<file path="src/rtl/apb4_cpuif_bridge.sv">
// APB4 completer that turns each APB transfer into a single-cycle CPU-interface request,
// stretching the access phase until the register block acks or a wait-state timeout expires.
module apb4_cpuif_bridge #(
    parameter int DATA_WIDTH     = 32,
    parameter int ADDR_WIDTH     = 5,
    parameter int TIMEOUT_CYCLES = 16
) (
    input  logic                    clk,
    input  logic                    rst,
    input  logic                    s_apb_psel,
    input  logic                    s_apb_penable,
    input  logic                    s_apb_pwrite,
    input  logic [2:0]              s_apb_pprot,
    input  logic [ADDR_WIDTH-1:0]   s_apb_paddr,
    input  logic [DATA_WIDTH-1:0]   s_apb_pwdata,
    input  logic [DATA_WIDTH/8-1:0] s_apb_pstrb,
    output logic                    s_apb_pready,
    output logic [DATA_WIDTH-1:0]   s_apb_prdata,
    output logic                    s_apb_pslverr,
    output logic                    cpuif_req,
    output logic                    cpuif_req_is_wr,
    output logic [ADDR_WIDTH-1:0]   cpuif_addr,
    output logic [DATA_WIDTH-1:0]   cpuif_wr_data,
    output logic [DATA_WIDTH-1:0]   cpuif_wr_biten,
    input  logic                    cpuif_rd_ack,
    input  logic                    cpuif_rd_err,
    input  logic [DATA_WIDTH-1:0]   cpuif_rd_data,
    input  logic                    cpuif_wr_ack,
    input  logic                    cpuif_wr_err
);

    localparam int STRB_WIDTH = DATA_WIDTH / 8;
    localparam int ADDR_LSB   = $clog2(STRB_WIDTH);
    localparam logic [ADDR_WIDTH-1:0] ADDR_MASK = ~ADDR_WIDTH'((1 << ADDR_LSB) - 1);
    localparam logic [7:0] COUNT_LAST = 8'(TIMEOUT_CYCLES - 1);

    typedef enum logic [1:0] {
        S_IDLE,
        S_REQ,
        S_WAIT,
        S_DONE
    } state_t;

    state_t                  state_q, state_d;
    logic                    req_q, req_d;
    logic                    is_wr_q, is_wr_d;
    logic [ADDR_WIDTH-1:0]   addr_q, addr_d;
    logic [DATA_WIDTH-1:0]   wr_data_q, wr_data_d;
    logic [DATA_WIDTH-1:0]   biten_q, biten_d;
    logic [DATA_WIDTH-1:0]   prdata_q, prdata_d;
    logic                    pslverr_q, pslverr_d;
    logic                    pready_q, pready_d;
    logic [7:0]              count_q, count_d;
    logic [DATA_WIDTH-1:0]   strb_bits;
    logic                    ack_match;
    logic                    ack_err;

    // Protection attributes carry no meaning for the register block.
    logic unused_pprot;
    assign unused_pprot = ^s_apb_pprot;

    always_comb begin
        strb_bits = '0;
        for (int i = 0; i < STRB_WIDTH; i++) begin
            strb_bits[i*8 +: 8] = {8{s_apb_pstrb[i]}};
        end
    end

    // Only the ack matching the captured direction can end the transfer.
    assign ack_match = is_wr_q ? cpuif_wr_ack : cpuif_rd_ack;
    assign ack_err   = is_wr_q ? cpuif_wr_err : cpuif_rd_err;

    always_comb begin
        state_d   = state_q;
        req_d     = 1'b0;
        pready_d  = 1'b0;
        is_wr_d   = is_wr_q;
        addr_d    = addr_q;
        wr_data_d = wr_data_q;
        biten_d   = biten_q;
        prdata_d  = prdata_q;
        pslverr_d = pslverr_q;
        count_d   = count_q;
        case (state_q)
            S_IDLE: begin
                if (s_apb_psel && !s_apb_penable) begin
                    state_d   = S_REQ;
                    req_d     = 1'b1;
                    is_wr_d   = s_apb_pwrite;
                    addr_d    = s_apb_paddr & ADDR_MASK;
                    wr_data_d = s_apb_pwdata;
                    biten_d   = s_apb_pwrite ? strb_bits : '0;
                    count_d   = '0;
                end
            end
            S_REQ, S_WAIT: begin
                if (ack_match) begin
                    state_d   = S_DONE;
                    pready_d  = 1'b1;
                    prdata_d  = is_wr_q ? '0 : cpuif_rd_data;
                    pslverr_d = ack_err;
                end else if (state_q == S_WAIT && count_q == COUNT_LAST) begin
                    state_d   = S_DONE;
                    pready_d  = 1'b1;
                    prdata_d  = '0;
                    pslverr_d = 1'b1;
                end else begin
                    state_d = S_WAIT;
                    if (state_q == S_WAIT) begin
                        count_d = count_q + 8'd1;
                    end
                end
            end
            S_DONE: begin
                state_d = S_IDLE;
            end
            default: begin
                state_d = S_IDLE;
            end
        endcase
    end

    always_ff @(posedge clk or posedge rst) begin
        if (rst) begin
            state_q   <= S_IDLE;
            req_q     <= 1'b0;
            is_wr_q   <= 1'b0;
            addr_q    <= '0;
            wr_data_q <= '0;
            biten_q   <= '0;
            prdata_q  <= '0;
            pslverr_q <= 1'b0;
            pready_q  <= 1'b0;
            count_q   <= '0;
        end else begin
            state_q   <= state_d;
            req_q     <= req_d;
            is_wr_q   <= is_wr_d;
            addr_q    <= addr_d;
            wr_data_q <= wr_data_d;
            biten_q   <= biten_d;
            prdata_q  <= prdata_d;
            pslverr_q <= pslverr_d;
            pready_q  <= pready_d;
            count_q   <= count_d;
        end
    end

    assign s_apb_pready    = pready_q;
    assign s_apb_prdata    = prdata_q;
    assign s_apb_pslverr   = pslverr_q;
    assign cpuif_req       = req_q;
    assign cpuif_req_is_wr = is_wr_q;
    assign cpuif_addr      = addr_q;
    assign cpuif_wr_data   = wr_data_q;
    assign cpuif_wr_biten  = biten_q;

endmodule

</file>
<file path="config.mk">
export PLATFORM = ihp-sg13g2
export DESIGN_NAME = apb4_cpuif_bridge
export DESIGN_NICKNAME = d
export VERILOG_FILES = /design/src/rtl/apb4_cpuif_bridge.sv
export SDC_FILE = /design/constraint.sdc
export NUM_CORES = 1
export LEC_CHECK = 0
export ABC_CLOCK_PERIOD_IN_PS = 3700
export BUFFER_PORTS_ARGS = -buffer_cell sg13g2_buf_2
export CAP_MARGIN = 20
export CELL_PAD_IN_SITES_DETAIL_PLACEMENT = 1
export CELL_PAD_IN_SITES_GLOBAL_PLACEMENT = 1
export CORE_MARGIN = 18
export CORE_UTILIZATION = 41
export DETAILED_ROUTE_END_ITERATION = 8
export HOLD_SLACK_MARGIN = 0.15
export PLACE_DENSITY_LB_ADDON = 0.1
export RECOVER_POWER = 50
export SLEW_MARGIN = 20
export SYNTH_ARGS = -nofsm -noshare
export SYNTH_HDL_FRONTEND = slang
export SYNTH_SLANG_ARGS = --single-unit
</file>
<file path="constraint.sdc">
create_clock -name clk -period 3.7 [get_ports clk]
set_input_delay 0 -clock clk [delete_from_list [all_inputs] [get_ports clk]]
set_output_delay 0 -clock clk [all_outputs]
set_load 0.005 [all_outputs]
</file>
<file path="ihp-sg13g2_excerpts/config.mk">
# Some lines of ihp-sg13g2/config.mk
# A value set with ?= is a default, which the design's own settings replace.
export DONT_USE_CELLS += \
sg13g2_lgcp_1 \
sg13g2_sighold \
sg13g2_slgcp_1 \
sg13g2_dfrbp_2
export MIN_ROUTING_LAYER    ?= Metal2
export MAX_ROUTING_LAYER    ?= Metal5
</file>
<file path="ihp-sg13g2_excerpts/tech.lef">
# Some lines of ihp-sg13g2/lef/sg13g2_tech.lef
LAYER Metal1
  TYPE ROUTING ;
  DIRECTION HORIZONTAL ;
  PITCH 0.42 ;
  WIDTH 0.16 ;
END Metal1
LAYER Metal2
  TYPE ROUTING ;
  DIRECTION VERTICAL ;
  PITCH 0.48 ;
  WIDTH 0.20 ;
END Metal2
LAYER Metal3
  TYPE ROUTING ;
  DIRECTION HORIZONTAL ;
  PITCH 0.42 ;
  WIDTH 0.20 ;
END Metal3
LAYER Metal4
  TYPE ROUTING ;
  DIRECTION VERTICAL ;
  PITCH 0.48 ;
  WIDTH 0.20 ;
END Metal4
LAYER Metal5
  TYPE ROUTING ;
  DIRECTION HORIZONTAL ;
  PITCH 0.42 ;
  WIDTH 0.20 ;
END Metal5
# Some lines of ihp-sg13g2/lef/sg13g2_stdcell.lef
SITE CoreSite
  CLASS CORE ;
  SIZE 0.48 BY 3.78 ;
END CoreSite
</file>
<file path="ihp-sg13g2_excerpts/setRC.tcl">
# Some lines of ihp-sg13g2/setRC.tcl
# Resistance in kohm and capacitance in pF, per um of wire. Final timing uses extracted values instead.
set_layer_rc -layer Metal2 -resistance 2.53519E-03 -capacitance 1.69121E-04
set_layer_rc -layer Metal3 -resistance 1.54329E-03 -capacitance 1.82832E-04
set_layer_rc -layer Metal4 -resistance 6.31424E-04 -capacitance 1.66454E-04
set_layer_rc -layer Metal5 -resistance 6.84051E-04 -capacitance 8.57431E-05
set_wire_rc -signal -resistance 2.07259E-03 -capacitance 1.73072E-04
set_wire_rc -clock -resistance 2.48603E-03 -capacitance 1.44812E-04
</file>
<file path="ihp-sg13g2_excerpts/cells.lib">
/* Excerpt of the cell library that the flow read, with its values unchanged. It holds, for a
   selection of cell families, the type with the most total area after synthesis (run 1). Some cells
   of the worst setup path after synthesis (run 1) are included. Delay tables are given for some
   arcs of that path. Other cells, attributes and tables are omitted. */
/* ihp-sg13g2/lib/sg13g2_stdcell_typ_1p20V_25C.lib */
library (sg13g2_stdcell_typ_1p20V_25C) {
  delay_model : table_lookup;
  capacitive_load_unit (1,pf);
  leakage_power_unit : "1pW";
  time_unit : "1ns";
  voltage_unit : "1V";
  input_threshold_pct_fall : 50;
  input_threshold_pct_rise : 50;
  nom_temperature : 25;
  nom_voltage : 1.2;
  output_threshold_pct_fall : 50;
  output_threshold_pct_rise : 50;
  slew_lower_threshold_pct_fall : 20;
  slew_lower_threshold_pct_rise : 20;
  slew_upper_threshold_pct_fall : 80;
  slew_upper_threshold_pct_rise : 80;
  operating_conditions (sg13g2_stdcell_typ_1p20V_25C) {
    process : 1;
    temperature : 25;
    voltage : 1.2;
  }
  lu_table_template (TIMING_DELAY_7x7ds1) {
    variable_1 : input_net_transition;
    variable_2 : total_output_net_capacitance;
  }
  cell (sg13g2_and2_1) {
    area : 9.072;
    cell_leakage_power : 137.61;
    pin (X) {
      direction : "output";
      function : "(A*B)";
      max_capacitance : 0.3;
    }
    pin (A) {
      direction : "input";
      capacitance : 0.00254256;
    }
    pin (B) {
      direction : "input";
      capacitance : 0.00253612;
    }
  }
  cell (sg13g2_and4_1) {
    area : 14.5152;
    pin (X) {
      direction : "output";
      function : "(A*B*C*D)";
      max_capacitance : 0.3;
      timing () {
        related_pin : "C";
        timing_sense : positive_unate;
        timing_type : combinational;
        cell_rise (TIMING_DELAY_7x7ds1) {
          index_1 ("0.0186, 0.0966, 0.174, 0.3294, 0.6408, 1.263, 2.5074");
          index_2 ("0.001, 0.0234, 0.039, 0.0648, 0.108, 0.18, 0.3");
          values ( \
            "0.135677, 0.218892, 0.264012, 0.336482, 0.456441, 0.65585, 0.988265", \
            "0.163985, 0.247489, 0.292928, 0.36531, 0.48539, 0.684994, 1.01794", \
            "0.185561, 0.270213, 0.315775, 0.388469, 0.508559, 0.708161, 1.04128", \
            "0.219531, 0.307341, 0.353256, 0.42628, 0.546785, 0.74646, 1.07889", \
            "0.270197, 0.363509, 0.410133, 0.483019, 0.603446, 0.803371, 1.13614", \
            "0.337828, 0.445484, 0.495133, 0.56716, 0.688023, 0.887675, 1.21953", \
            "0.431613, 0.562597, 0.6174, 0.694354, 0.817206, 1.01706, 1.35046" \
          );
        }
      }
    }
    pin (A) {
      direction : "input";
      capacitance : 0.00236977;
    }
    pin (B) {
      direction : "input";
      capacitance : 0.00249579;
    }
    pin (C) {
      direction : "input";
      capacitance : 0.00249119;
    }
    pin (D) {
      direction : "input";
      capacitance : 0.00249915;
    }
  }
  cell (sg13g2_buf_1) {
    area : 7.2576;
    cell_leakage_power : 110.317;
    pin (X) {
      direction : "output";
      function : "A";
      max_capacitance : 0.3;
    }
    pin (A) {
      direction : "input";
      capacitance : 0.00226339;
    }
  }
  cell (sg13g2_buf_2) {
    area : 9.072;
    pin (X) {
      direction : "output";
      function : "A";
      max_capacitance : 0.6;
      timing () {
        related_pin : "A";
        timing_sense : positive_unate;
        timing_type : combinational;
        cell_rise (TIMING_DELAY_7x7ds1) {
          index_1 ("0.0186, 0.0966, 0.174, 0.3294, 0.6408, 1.263, 2.5074");
          index_2 ("0.001, 0.0468, 0.078, 0.1296, 0.216, 0.36, 0.6");
          values ( \
            "0.0560683, 0.126202, 0.169967, 0.241918, 0.362315, 0.562233, 0.895548", \
            "0.0935084, 0.164723, 0.20844, 0.280341, 0.400506, 0.601202, 0.934418", \
            "0.117733, 0.190429, 0.234213, 0.306203, 0.42641, 0.626761, 0.960431", \
            "0.152792, 0.229717, 0.272788, 0.344359, 0.46425, 0.664215, 0.997503", \
            "0.200937, 0.287749, 0.330368, 0.401223, 0.520785, 0.719891, 1.05289", \
            "0.26609, 0.368462, 0.411913, 0.48229, 0.601108, 0.800279, 1.13212", \
            "0.354724, 0.48041, 0.528316, 0.600564, 0.719995, 0.917843, 1.24889" \
          );
        }
      }
    }
    pin (A) {
      direction : "input";
      capacitance : 0.00261926;
    }
  }
  cell (sg13g2_dfrbpq_1) {
    area : 48.9888;
    cell_leakage_power : 510.516;
    pin (Q) {
      direction : "output";
      function : "IQ";
      max_capacitance : 0.3;
      timing () {
        related_pin : "CLK";
        timing_sense : non_unate;
        timing_type : rising_edge;
        cell_rise (TIMING_DELAY_7x7ds1) {
          index_1 ("0.0186, 0.0966, 0.174, 0.3294, 0.6408, 1.263, 2.5074");
          index_2 ("0.001, 0.0234, 0.039, 0.0648, 0.108, 0.18, 0.3");
          values ( \
            "0.156312, 0.221556, 0.264872, 0.336742, 0.456284, 0.655461, 0.98727", \
            "0.193883, 0.259702, 0.303134, 0.374646, 0.494267, 0.693571, 1.02603", \
            "0.219552, 0.28525, 0.328671, 0.400172, 0.519756, 0.718981, 1.05283", \
            "0.258003, 0.323679, 0.367198, 0.438686, 0.558207, 0.75734, 1.0894", \
            "0.313349, 0.378983, 0.422406, 0.494019, 0.613563, 0.812697, 1.14462", \
            "0.389671, 0.455303, 0.498808, 0.570266, 0.689911, 0.889149, 1.22102", \
            "0.492522, 0.55849, 0.601935, 0.673454, 0.793027, 0.992345, 1.32417" \
          );
        }
      }
    }
    pin (CLK) {
      direction : "input";
      capacitance : 0.00276968;
    }
    pin (D) {
      direction : "input";
      capacitance : 0.00141962;
    }
    pin (RESET_B) {
      direction : "input";
      capacitance : 0.00508666;
    }
    ff (IQ,IQN) {
      clear : "RESET_B'";
      clocked_on : "CLK";
      next_state : "D";
    }
  }
  cell (sg13g2_mux2_1) {
    area : 18.144;
    cell_leakage_power : 246.339;
    pin (X) {
      direction : "output";
      function : "(!S*A0)+(S*A1)";
      max_capacitance : 0.3;
    }
    pin (A0) {
      direction : "input";
      capacitance : 0.00278055;
    }
    pin (A1) {
      direction : "input";
      capacitance : 0.00288461;
    }
    pin (S) {
      direction : "input";
      capacitance : 0.00505031;
    }
  }
  cell (sg13g2_o21ai_1) {
    area : 9.072;
    cell_leakage_power : 126.64;
    pin (Y) {
      direction : "output";
      function : "!((A1+A2)*B1)";
      max_capacitance : 0.3;
    }
    pin (A1) {
      direction : "input";
      capacitance : 0.00337155;
    }
    pin (A2) {
      direction : "input";
      capacitance : 0.0033406;
    }
    pin (B1) {
      direction : "input";
      capacitance : 0.00320963;
    }
  }
}
</file>
Yosys cells after proc, flatten, opt, wreduce, memory -nomap -nowiden
Index checks and enable logic that the tools add are counted.
{"block": "totals", "memories": 0, "latch_bits": 0, "inputBits": 85, "regBits": 113, "out_inout_bits": 105, "mem_bits_rw": 0, "mem_bits_ro": 0}
{"block": "op_classes", "div": 0, "reduce_logical": 10, "addsub": 1, "n_lt_le_gt_ge": 0, "eq_ne": 8, "bitwise_logic": 0, "n_mul": 0, "mux": 22, "shifts": 0}
{"op": "two-way mux 32 bit", "n": 4}
{"op": "two-way mux 8 bit", "n": 4}
{"op": "one-hot mux 8 bit (2 select lines)", "n": 1}
{"op": "two-way mux 1 bit", "n": 11}
{"op": "adder 8 x 1 -> 8 bit, second input constant", "n": 1}
{"op": "equality test 8 x 4 -> 1 bit, second input constant", "n": 1}
{"op": "inequality test 2 bit, second input constant", "n": 4}
{"op": "one-hot mux 2 bit (3 select lines)", "n": 1}
{"op": "AND reduction 5 bit", "n": 1}
{"op": "equality test 2 bit, second input constant", "n": 2}
{"op": "AND reduction 2 bit", "n": 2}
{"op": "nonzero test 2 bit", "n": 2}
{"op": "equality test 2 x 1 -> 1 bit, second input constant", "n": 1}
{"op": "logical AND 1 bit", "n": 2}
{"op": "logical NOT 2 bit", "n": 1}
{"op": "two-way mux 2 bit", "n": 1}
{"op": "OR reduction 2 bit", "n": 1}
{"op": "logical NOT 1 bit", "n": 1}

Logic depth before layout (Yosys ltp)
Gate-level depths: netlist (run 1).
{"block": "depth", "word_depth": 5, "depth_mapped": 7, "ltp_nobuf": 5}

Worst setup path after synthesis (run 1)
No wires, ideal clock.
{"block": "synth_timing", "kind": "reg-to-reg", "startpoint": "register count_q[2]", "endpoint": "register prdata_q[10], in the netlist s_apb_prdata[10]", "setup_ps": 122, "path_slack_ps": 2525, "period_less_slack_ps": 1175, "required_time_ps": 3578, "stages_incl_launch_ff": 8, "arrival_time_ps": 1053, "path_buffers": 3, "cell_sequence": "dfrbpq_1 > and4_1 > buf_2 > and4_2 > a21o_2 > buf_16 > buf_16 > mux2_1"}
{"block": "synth_between", "elab_chain_len": 4}
{"element": "from (decl)", "line_no": "53", "rtl": "logic [7:0] count_q, count_d;"}
{"element": "from (signal assigned)", "line_no": "145", "rtl": "count_q <= count_d;"}
{"element": "equality test 8 x 4 -> 1 bit", "line_no": "102", "rtl": "end else if (state_q == S_WAIT && count_q == COUNT_LAST) begin"}
{"element": "logical AND 1 bit", "line_no": "102"}
{"element": "nonzero test 2 bit (no line)"}
{"element": "AND reduction 2 bit (no line)"}
{"element": "to (signal assigned)", "line_no": "142", "rtl": "prdata_q <= prdata_d;"}
{"element": "to (decl)", "line_no": "50", "rtl": "logic [DATA_WIDTH-1:0] prdata_q, prdata_d;"}
Every way passes these cells.
A chain may end at the register's enable or synchronous reset.

Worst setup path in the final report (run 1)
{"block": "layout_timing", "startpoint": "register state_q[1]", "endpoint": "register biten_q[23], in the netlist cpuif_wr_biten[23]"}
{"block": "layout_between", "elab_chain_len": 2}
{"element": "from (decl)", "line_no": "44", "rtl": "state_t state_q, state_d;"}
{"element": "from (signal assigned)", "line_no": "136", "rtl": "state_q <= state_d;"}
{"element": "logical NOT 2 bit", "line_no": "84", "rtl": "case (state_q)"}
{"element": "AND reduction 2 bit (no line)"}
{"element": "to (signal assigned)", "line_no": "141", "rtl": "biten_q <= biten_d;"}
{"element": "to (decl)", "line_no": "49", "rtl": "logic [DATA_WIDTH-1:0] biten_q, biten_d;"}
Every way passes these cells.

The excerpt's cells in the synthesized netlist (run 1)
{"cell": "dfrbpq_1", "n": 85, "area_um2": 4164.0}
{"cell": "mux2_1", "n": 71, "area_um2": 1288.2}
{"cell": "and2_1", "n": 33, "area_um2": 299.4}
{"cell": "buf_1", "n": 35, "area_um2": 254.0}
{"cell": "o21ai_1", "n": 10, "area_um2": 90.7}
{"cell": "buf_2", "n": 5, "area_um2": 45.4}
{"cell": "and4_1", "n": 1, "area_um2": 14.5}
{"cell": "types not in the excerpt (21)", "n": 63, "area_um2": 714.7}
{"cell": "total", "n": 303, "area_um2": 6870.9}

Cell delays on the worst setup path before layout (run 1)
No wires, ideal clock.
{"block": "synth_launch", "kind": "reg-to-reg", "launch_clk_at_ns": 0.0000}
{"cell": "dfrbpq_1", "pins": "CLK -> Q", "edges": "rise -> rise", "in_slew_ns": 0.0000, "load_cap_pF": 0.0172, "arc_delay_ns": 0.1946, "t_out_ns": 0.1946}
{"cell": "and4_1", "pins": "C -> X", "edges": "rise -> rise", "in_slew_ns": 0.0795, "load_cap_pF": 0.0027, "arc_delay_ns": 0.1640, "t_out_ns": 0.3586}
{"cell": "buf_2", "pins": "A -> X", "edges": "rise -> rise", "in_slew_ns": 0.0382, "load_cap_pF": 0.0176, "arc_delay_ns": 0.0910, "t_out_ns": 0.4495}
{"cell": "and4_2", "pins": "C -> X", "edges": "rise -> rise", "in_slew_ns": 0.0478, "load_cap_pF": 0.0112, "arc_delay_ns": 0.1970, "t_out_ns": 0.6465}
{"cell": "a21o_2", "pins": "B1 -> X", "edges": "rise -> rise", "in_slew_ns": 0.0582, "load_cap_pF": 0.0173, "arc_delay_ns": 0.1005, "t_out_ns": 0.7470}
{"cell": "buf_16", "pins": "A -> X", "edges": "rise -> rise", "in_slew_ns": 0.0560, "load_cap_pF": 0.0775, "arc_delay_ns": 0.0893, "t_out_ns": 0.8363}
{"cell": "buf_16", "pins": "A -> X", "edges": "rise -> rise", "in_slew_ns": 0.0346, "load_cap_pF": 0.0510, "arc_delay_ns": 0.0736, "t_out_ns": 0.9099}
{"cell": "mux2_1", "pins": "S -> X", "edges": "rise -> fall", "in_slew_ns": 0.0273, "load_cap_pF": 0.0014, "arc_delay_ns": 0.1436, "t_out_ns": 1.0535}
{"block": "synth_path_end", "arrival_time_ns": 1.0535, "required_time_ns": 3.5783, "path_slack_ns": 2.5248}

==> impl_metrics.json, run 1 <==
{
  "synth_top_area_share_pct": 60.6,
  "fill_cells": 1030,
  "initial_core_util_pct": 41.4,
  "fmax_ghz": 0.485,
  "die_area_mm2": 0.0274,
  "critical_path_arrival_ns": 2.28,
  "fin_skew_ns": 0.00289,
  "synth_area_per_cell_um2": 22.7,
  "hold_violations": 0,
  "yosysSeqAreaShare_pct": 60.6,
  "synthesis.area_mm2": 0.00687,
  "setup_tns_ns": 0,
  "seqCellArea_mm2": 0.00416,
  "synth.most_common_cell": "dfrbpq_1",
  "required_ns": 3.92,
  "grt_max_degree": 17,
  "ios": 190,
  "synth_top_cell_by_area": "dfrbpq_1",
  "max_slew_margin_pct": 86.8,
  "grt.total_usage_pct": 8.48,
  "post-place-ws_ns": 2.01,
  "critPathMaxStageDelay_ns": 0.42,
  "gp_congestion": 0.544,
  "max_cap_viol_count": 0,
  "antenna_found_initial": 0,
  "clk_latency_ns": 0.33,
  "drc_errors": 0,
  "areaGrowthSynthToFinish_pct": 45.5,
  "fin_crit_sh_pct": 55.8,
  "drive_above_1_share_pct": 17.3,
  "hold_class": "in -> reg",
  "multi_input_area_mm2": 0.00213,
  "clockBufferDepth": 2,
  "rsz0062_at_grt": "false",
  "yosysWarningCount": 1,
  "die_width_um": 165,
  "path_buf_inv": 5,
  "grt_pass1_wl_um": 25400,
  "outcome": "finished with violations",
  "postCtsSetupRepairBufs": 0,
  "cts_buffers": 17,
  "post_cts_resized": 0,
  "routedWlPerCell_um": 29.1,
  "clk_pin_slew_ns": 0.04,
  "nWellTaps": 0,
  "drv_slew": 0,
  "gr-total-overflow": 0,
  "firstDrtPassIters": 4,
  "yosysUniqueCellTypes": 28,
  "setup_slack_ns": 1.64,
  "die_height_um": 165,
  "cts_tree": "built",
  "ir_worst_vdd_mv": 7.13,
  "std_cell_rows": 34,
  "num_vias": 3092,
  "grt_pass1_vias": 3477,
  "htree_levels": 4,
  "p_per_area_mw_per_mm2": 352,
  "path_cells": "or4_1 -> inv_2 -> buf_1 -> buf_1 -> nand3_1 -> dlygate4sd3_1 -> o21ai_1 -> dlygate4sd3_1",
  "violations": "max-fanout violations",
  "p_total_mw": 3.52,
  "dr.first_iter.drc_count": 125,
  "rrSetupSlack_ns": 1.64,
  "synthTopCellsByCount": "dfrbpq_1 (85), mux2_1 (71), buf_1 (35)",
  "diodes": 0,
  "setup_viol": 0,
  "drv_fanout": 1,
  "critPathKind": "reg -> reg",
  "routed_wl_um": 17200,
  "synth.area.top_cells": "dfrbpq_1 (61%), mux2_1 (19%), and2_1 (4.4%), buf_1 (3.7%), buf_16 (2.6%)",
  "worst_setup_path_start_kind": "register",
  "ys_seq_elements": 85,
  "portBuffers": 182,
  "period_minus_slack_ns": 2.06,
  "fin_nets": 666,
  "worstPathMaxFanout": 7,
  "dp_hpwl_um": 12300,
  "crit_slowest_cell": "dlygate4sd3_1",
  "cts.sinks": 85,
  "fp.coreArea_mm2": 0.0166,
  "ctsRootBufferMaster": "buf_4",
  "drt-vias-per-instance": 5.24,
  "hold_buffers": 89,
  "leakagePower_nw": 442,
  "worstMarginPinSlew_ns": 0.331,
  "setup.worst_path.end_class": "register",
  "syn_inst": 303,
  "final_antenna_net_count": 0,
  "cpLargestDelayFamily": "buffers and inverters",
  "yosys_most_used_dff": "dfrbpq_1"
}
metal layers:
| layer | vias up | wire length [um] | global-route usage (%) |
|---|---|---|---|
| Metal4 | 0 | 98 | 0 |
| Metal5 | - | 0 | 0 |
| Metal2 | 1452 | 10000 | 22.7 |
| Metal3 | 8 | 7080 | 12.4 |
| Metal1 | 1632 | - | - |
layout make-up:
type | instances | share of cell area, %
Tie cell | 2 | 0.145
Clock buffer | 17 | 3.92
Multi-Input combinational cell | 157 | 21.3
Sequential cell | 85 | 41.7
Clock inverter | 11 | 0.599
Timing Repair Buffer | 302 | 31.5
Inverter | 16 | 0.889
cells by family (layout without fill, tap and decap cells):
| logic type | count (synthesis) | in the layout | synth area share [%] |
|---|---|---|---|
| DFF | 85 | 85 | 60.6 |
| muxes | 71 | 71 | 18.7 |
| and+or+nand+nor | 63 | 63 | 8.85 |
| buffers and inverters | 60 | 346 | 8.29 |
| AOI/OAI and AO/OA | 22 | 22 | 3.19 |
| other | 1 | 2 | 0.106 |
| xor gates and xnor gates | 1 | 1 | 0.211 |
worst reg2reg max path: cells and delay by family (launching register included):
family,cells,stage delay (ns)
flops,1,0.23
compound gates,1,0.04
simple gates,2,0.44
buf+inv,5,1.23
registers in the layout, summed over array words and instances, names as in the netlist:
name             flops
s_apb_pready         1
state_q              2
s_apb_prdata        32
cpuif_addr           3
cpuif_wr_biten       4
count_q              8
s_apb_pslverr        1
cpuif_wr_data       32
cpuif_req_is_wr      1
cpuif_req            1
per-stage QoR:
stage	cell area (um^2)	utilization, %	cells	hold slack, ns
floorplan	6880	-	304	0.0988
finish	10000	60.2	590	0.216
detailed placement	8270	49.9	473	0.178
global placement	8270	49.9	473	0.172
CTS	10200	61.3	590	0.202
global route	10000	60.2	590	0.184
power breakdown:
part,internal [mW],switching [mW]
Sequential,1.79,0.140
Combinational,0.583,0.436
Clock,0.335,0.239
Total,2.71,0.814
cells in the final DEF, fill, tap and decap left out, drive strengths merged, types with 3 or more instances in the layout:
| cell | n |
|---|---|
| dlygate4sd3 | 89 |
| nand4 | 4 |
| a22oi | 5 |
| mux2 | 71 |
| dfrbpq | 85 |
| nand3 | 6 |
| and2 | 33 |
| nor2 | 4 |
| o21ai | 10 |
| nand2 | 3 |
| buf | 230 |
| inv | 27 |
| a21oi | 5 |
| nand2b | 3 |
final timing paths:
path | start | endpoint | cells past startpoint
setup / recovery | state_q[1] | cpuif_wr_biten[23] | 8
hold / removal | s_apb_pwdata[11] | cpuif_wr_data[11] | 3
setup reg to reg | state_q[1] | cpuif_wr_biten[23] | 8
hold reg to reg | cpuif_wr_biten[15] | cpuif_wr_biten[15] | 2
max in group asynchronous | rst | s_apb_prdata[12] | 6
min in group asynchronous | rst | cpuif_wr_biten[7] | 3
Note: power is estimated with default switching activity, not from simulation.
==> run 2: changes to the inputs <==
- ABC_CLOCK_PERIOD_IN_PS: 3700 -> 1800
- CORE_UTILIZATION: 41 -> 34
- clock period: 3.7 -> 1.8 ns (I/O delays scaled with it)
==> run 2 against run 1 <==
  * The flow still finishes with violations (max-fanout violations)
  * Combinational power grew 110%
  * Die area grew 16%
  * Setup slack lost 1.5 ns
  * Critical path depth shrank 1
==> impl_metrics.json, run 2 (same netlist as run 1, synthesis figures left out) <==
{
  "swShare_pct": 22.1,
  "hold_class": "in -> async",
  "leakagePower_nw": 625,
  "clk_pin_slew_ns": 0.03,
  "worstMarginPinSlew_ns": 0.310,
  "ir_worst_vdd_mv": 7.13,
  "post-place-ws_ns": 0.370,
  "gr-total-overflow": 0,
  "clk_latency_ns": 0.29,
  "grt_pass1_wl_um": 25800,
  "final_cell_mix": "buf_2 (124), buf_1 (96), dlygate4sd3_1 (87)",
  "dr_wl_metal3_um": 7300,
  "die_area_mm2": 0.0317,
  "firstDrtPassIters": 4,
  "fmax_ghz": 0.612,
  "cts.sinks": 85,
  "finalInstanceArea_mm2": 0.0105,
  "max_slew_margin_pct": 87.6,
  "die_width_um": 178,
  "p_per_area_mw_per_mm2": 774,
  "outcome": "finished with violations",
  "num_vias": 3119,
  "fill_cells": 1250,
  "combPwrFrac_pct": 26.9,
  "nWellTaps": 0,
  "required_ns": 1.96,
  "fin_nets": 672,
  "dp_hpwl_um": 12900,
  "power_frac_seq_pct": 49.0,
  "wl_metal4_um": 41,
  "portBuffers": 182,
  "max_cap_viol_count": 0,
  "critPathKind": "reg -> reg",
  "grt_pass1_vias": 3475,
  "ctsRootBufferMaster": "buf_8",
  "fin_crit_sh_pct": 90.7,
  "die_height_um": 178,
  "routed_wl_um": 17400,
  "period_minus_slack_ns": 1.63,
  "drt-metal2-wl_um": 10100,
  "diodes": 0,
  "drc_errors": 0,
  "grt_max_degree": 17,
  "gp_congestion": 0.534,
  "final_antenna_net_count": 0,
  "setup_viol": 0,
  "postCtsSetupRepairBufs": 0,
  "cts_tree": "built",
  "highest_layer": "Metal4",
  "mostFrequentLayoutCell": "buf_2",
  "dpl-instance-area_mm2": 0.00835,
  "clockBufferDepth": 2,
  "cts_buffers": 17,
  "setup_slack_ns": 0.167,
  "areaGrowthSynthToFinish_pct": 52.4,
  "std_cell_rows": 37,
  "rsz0062_at_grt": "false",
  "violations": "max-fanout violations",
  "worstPathMaxFanout": 7,
  "fp.coreArea_mm2": 0.0198,
  "drv_slew": 0,
  "netSwitchingPower_mw": 1.79,
  "fin_skew_ns": 0.00196,
  "drive_above_1_share_pct": 24.5,
  "critical_path_arrival_ns": 1.80,
  "setup_tns_ns": 0,
  "antenna_found_initial": 0,
  "hold_violations": 0,
  "drv_fanout": 1,
  "clock_power_share_pct": 24.1,
  "dr.first_iter.drc_count": 97,
  "htree_levels": 4,
  "setup.worst_path.end_class": "register",
  "p_int_mw": 6.32,
  "routedWlPerCell_um": 29.2,
  "worst_setup_path_start_kind": "register",
  "drt-vias-per-instance": 5.23,
  "initial_core_util_pct": 34.7,
  "grt.total_usage_pct": 7.44,
  "ios": 190
}
## run 2: per-layer routing
| layer | vias up | GRT usage [%] |
|---|---|---|
| Metal5 | - | 0 |
| Metal4 | 0 | 0 |
| Metal1 | 1648 | - |
| Metal3 | 12 | 11.0 |
| Metal2 | 1459 | 19.8 |
## run 2: cell type report
class	instances	area (um^2)	share of cell area (%)
sequential	85	4160	39.8
clock buffer	17	749	7.16
timing repair buffer	308	3270	31.2
multi-input combinational	157	2130	20.3
tie	2	14.5	0.139
clock inverter	11	59.9	0.572
inverter	16	88.9	0.849
## run 2: repair_timing
action | CTS | global route
hold buffers | 87 | 0
endpoints found under the hold margin | 76 | 0
gates resized for setup | 0 | 1
setup endpoints to repair | 0 | 1
## run 2: worst max-delay path: stages, from the launching register on
cell           delay (ns)
dfrbpq_1             0.23
or4_1                0.31
inv_2                0.11
buf_1                0.17
buf_2                0.16
nand3_1              0.09
dlygate4sd3_1        0.39
o21ai_1              0.04
## run 2: power by group through the flow
stage	clock network [mW]	registers (mW)	logic, mW
4_1_cts	1.99	3.99	2.32
2_1_floorplan	0	3.99	1.37
3_3_place_gp	0	4.01	2.14
5_1_grt	2.07	4.06	2.40
3_5_place_dp	0	4.00	2.17
6_report	1.95	3.97	2.18
## run 2: metrics by stage
| step | util, % | hold slack (ns) | power, mW | std cells |
|---|---|---|---|---|
| floorplan | - | 0.0988 | 5.35 | 304 |
| global placement | 42.2 | 0.177 | 6.14 | 481 |
| detailed placement | 42.2 | 0.174 | 6.17 | 481 |
| CTS | 53.4 | 0.164 | 8.31 | 596 |
| global route | 52.9 | 0.185 | 8.53 | 596 |
| finish | 52.9 | 0.162 | 8.11 | 596 |
## run 2: path summary, 6_finish.rpt
check / startpoint / to / slack [ns] / depth (start not counted)
worst max-delay path: state_q[1] / cpuif_wr_biten[23] / 0.17 / 7
worst min-delay path: rst / cpuif_wr_data[12] / 0.16 / 3
worst max register to register: state_q[1] / cpuif_wr_biten[23] / 0.17 / 7
worst min register to register: cpuif_wr_biten[15] / cpuif_wr_biten[15] / 0.30 / 2
max in group asynchronous: rst / s_apb_prdata[9] / 1.10 / 5
min in group clk: cpuif_wr_ack / count_q[7] / 0.18 / 5
==> run 3: changes to the inputs <==
- ABC_CLOCK_PERIOD_IN_PS: 1800 -> 1400
- clock period: 1.8 -> 1.4 ns (I/O delays scaled with it)
==> run 3 against run 2 <==
  * Routed wire length grew 0.68%
  * Sequential power grew 28%
  * Sequential share of layout area grew 0.12 points
  * First-iteration DRC count shrank 6.2%
  * Clock power grew 28%
  * Largest power group unchanged
  * Largest cell class unchanged
  * Combinational power grew 28%
  * The flow still finishes with violations (max-fanout violations)
==> impl_metrics.json, run 3 (same netlist as run 1, synthesis figures left out) <==
{
  "post-place-ws_ns": 0.0363,
  "dr_wl_metal3_um": 7280,
  "diodes": 0,
  "violations": "max-fanout violations",
  "fp.coreArea_mm2": 0.0198,
  "drv_fanout": 1,
  "setup_viol": 0,
  "critPathKind": "reg -> reg",
  "grt_max_degree": 17,
  "drv_slew": 0,
  "fmax_ghz": 0.795,
  "die_height_um": 178,
  "path_buf_inv": 1,
  "die_area_mm2": 0.0317,
  "drt-metal2-wl_um": 10200,
  "antenna_found_initial": 0,
  "grt_pass1_wl_um": 26200,
  "crit_slowest_cell": "and4_2",
  "leakagePower_nw": 626,
  "ios": 190,
  "p_per_area_mw_per_mm2": 995,
  "max_cap_viol_count": 0,
  "rsz0062_at_grt": "false",
  "clockBufferDepth": 2,
  "drc_errors": 0,
  "routedWlPerCell_um": 29.2,
  "cpLargestDelayFamily": "simple AND/OR/NAND/NOR gates",
  "critPathMaxStageDelay_ns": 0.24,
  "setup.worst_path.end_class": "register",
  "path_cells": "nor4_2 -> and4_2 -> a21o_2 -> buf_2 -> mux2_1",
  "areaGrowthSynthToFinish_pct": 52.0,
  "hold_class": "in -> reg",
  "portBuffers": 182,
  "grt.total_usage_pct": 7.53,
  "critical_path_arrival_ns": 1.43,
  "drive_above_1_share_pct": 20.2,
  "ir_worst_vdd_mv": 11.3,
  "die_width_um": 178,
  "setup_tns_ns": 0,
  "hold_ws_ns": 0.197,
  "outcome": "finished with violations",
  "period_minus_slack_ns": 1.26,
  "fin_skew_ns": 0.00245,
  "nWellTaps": 0,
  "final_core_utilization_pct": 52.7,
  "dr.first_iter.drc_count": 91,
  "initial_core_util_pct": 34.7,
  "std_cell_rows": 37,
  "gr-total-overflow": 0,
  "fin_nets": 676,
  "final_antenna_net_count": 0,
  "cts_tree": "built",
  "htree_levels": 4,
  "max_slew_margin_pct": 86.4,
  "clk_latency_ns": 0.29,
  "worstPathMaxFanout": 8,
  "routed_wl_um": 17500,
  "ctsRootBufferMaster": "buf_8",
  "firstDrtPassIters": 4,
  "gp_congestion": 0.555,
  "hold_violations": 0,
  "wl_metal4_um": 39,
  "fin_crit_sh_pct": 89.9,
  "worst_setup_path_start_kind": "register",
  "mostFrequentLayoutCell": "buf_1",
  "drt-vias-per-instance": 5.15,
  "postCtsSetupRepairBufs": 0,
  "worstMarginPinSlew_ns": 0.341,
  "required_ns": 1.57,
  "final_cell_mix": "buf_1 (130), buf_2 (96), dfrbpq_1 (85)",
  "clk_pin_slew_ns": 0.03,
  "cts_buffers": 17,
  "grt_pass1_vias": 3543,
  "num_vias": 3089,
  "dp_hpwl_um": 13100,
  "cts.sinks": 85,
  "setup_slack_ns": 0.142
}
==> run 3: cell count changes in the layout (fill, tap and decap cells not counted), sizes merged <==
cell / before / now
buf: 238 / 246
dlygate4sd3: 87 / 83
==> run 3: final cells by class <==
type                       count  area, um^2
clock buffer                  17         749
clock inverter                11        59.9
fill                        1253        9360
inverter                      16        88.9
multi-input combinational    157        2130
sequential                    85        4160
tie                            2        14.5
timing repair buffer         312        3230
==> run 3: per-layer routing <==
layer | vias up | part of all wire, % | GRT usage [%]
Metal1 | 1655 | - | -
Metal3 | 9 | 42 | 11.3
Metal2 | 1425 | 58 | 19.7
Metal4 | 0 | 0.22 | 0
Metal5 | - | 0 | 0
==> run 3: timing repair <==
action / 4_1_cts / 5_1_grt
hold endpoints to repair: 83 / 0
resized for setup: 0 / 3
setup endpoints to repair: 0 / 17
hold buffers: 83 / 0
==> run 3: worst paths after layout <==
check	start	end	slack (ns)	cells after the start
setup reg to reg	count_q[5]	s_apb_prdata[15]	0.14	5
min in group asynchronous	rst	cpuif_wr_data[29]	0.35	3
hold reg to reg	cpuif_wr_biten[30]	cpuif_wr_biten[30]	0.30	2
setup / recovery	count_q[5]	s_apb_prdata[15]	0.14	5
hold / removal	cpuif_wr_ack	count_q[6]	0.20	5
max in group asynchronous	rst	s_apb_prdata[1]	0.50	5
==> run 3: worst register-to-register path, stage by stage, from the launching register on <==
cell and delay (ns):
dfrbpq_1 0.21, nor4_2 0.18, and4_2 0.24, a21o_2 0.14, buf_2 0.17, mux2_1 0.19
==> run 3: metrics by stage <==
step / total power, mW / instance area [um^2] / instances
floorplan: 6.87 / 6880 / 304
global placement: 7.97 / 8440 / 489
detailed placement: 8.02 / 8440 / 489
CTS: 10.8 / 10600 / 600
global route: 10.9 / 10400 / 600
finish: 10.4 / 10400 / 600
==> run 3: power by group <==
part | internal [mW] | switching, mW
registers | 4.74 | 0.350
logic | 1.61 | 1.19
clock network | 1.73 | 0.774
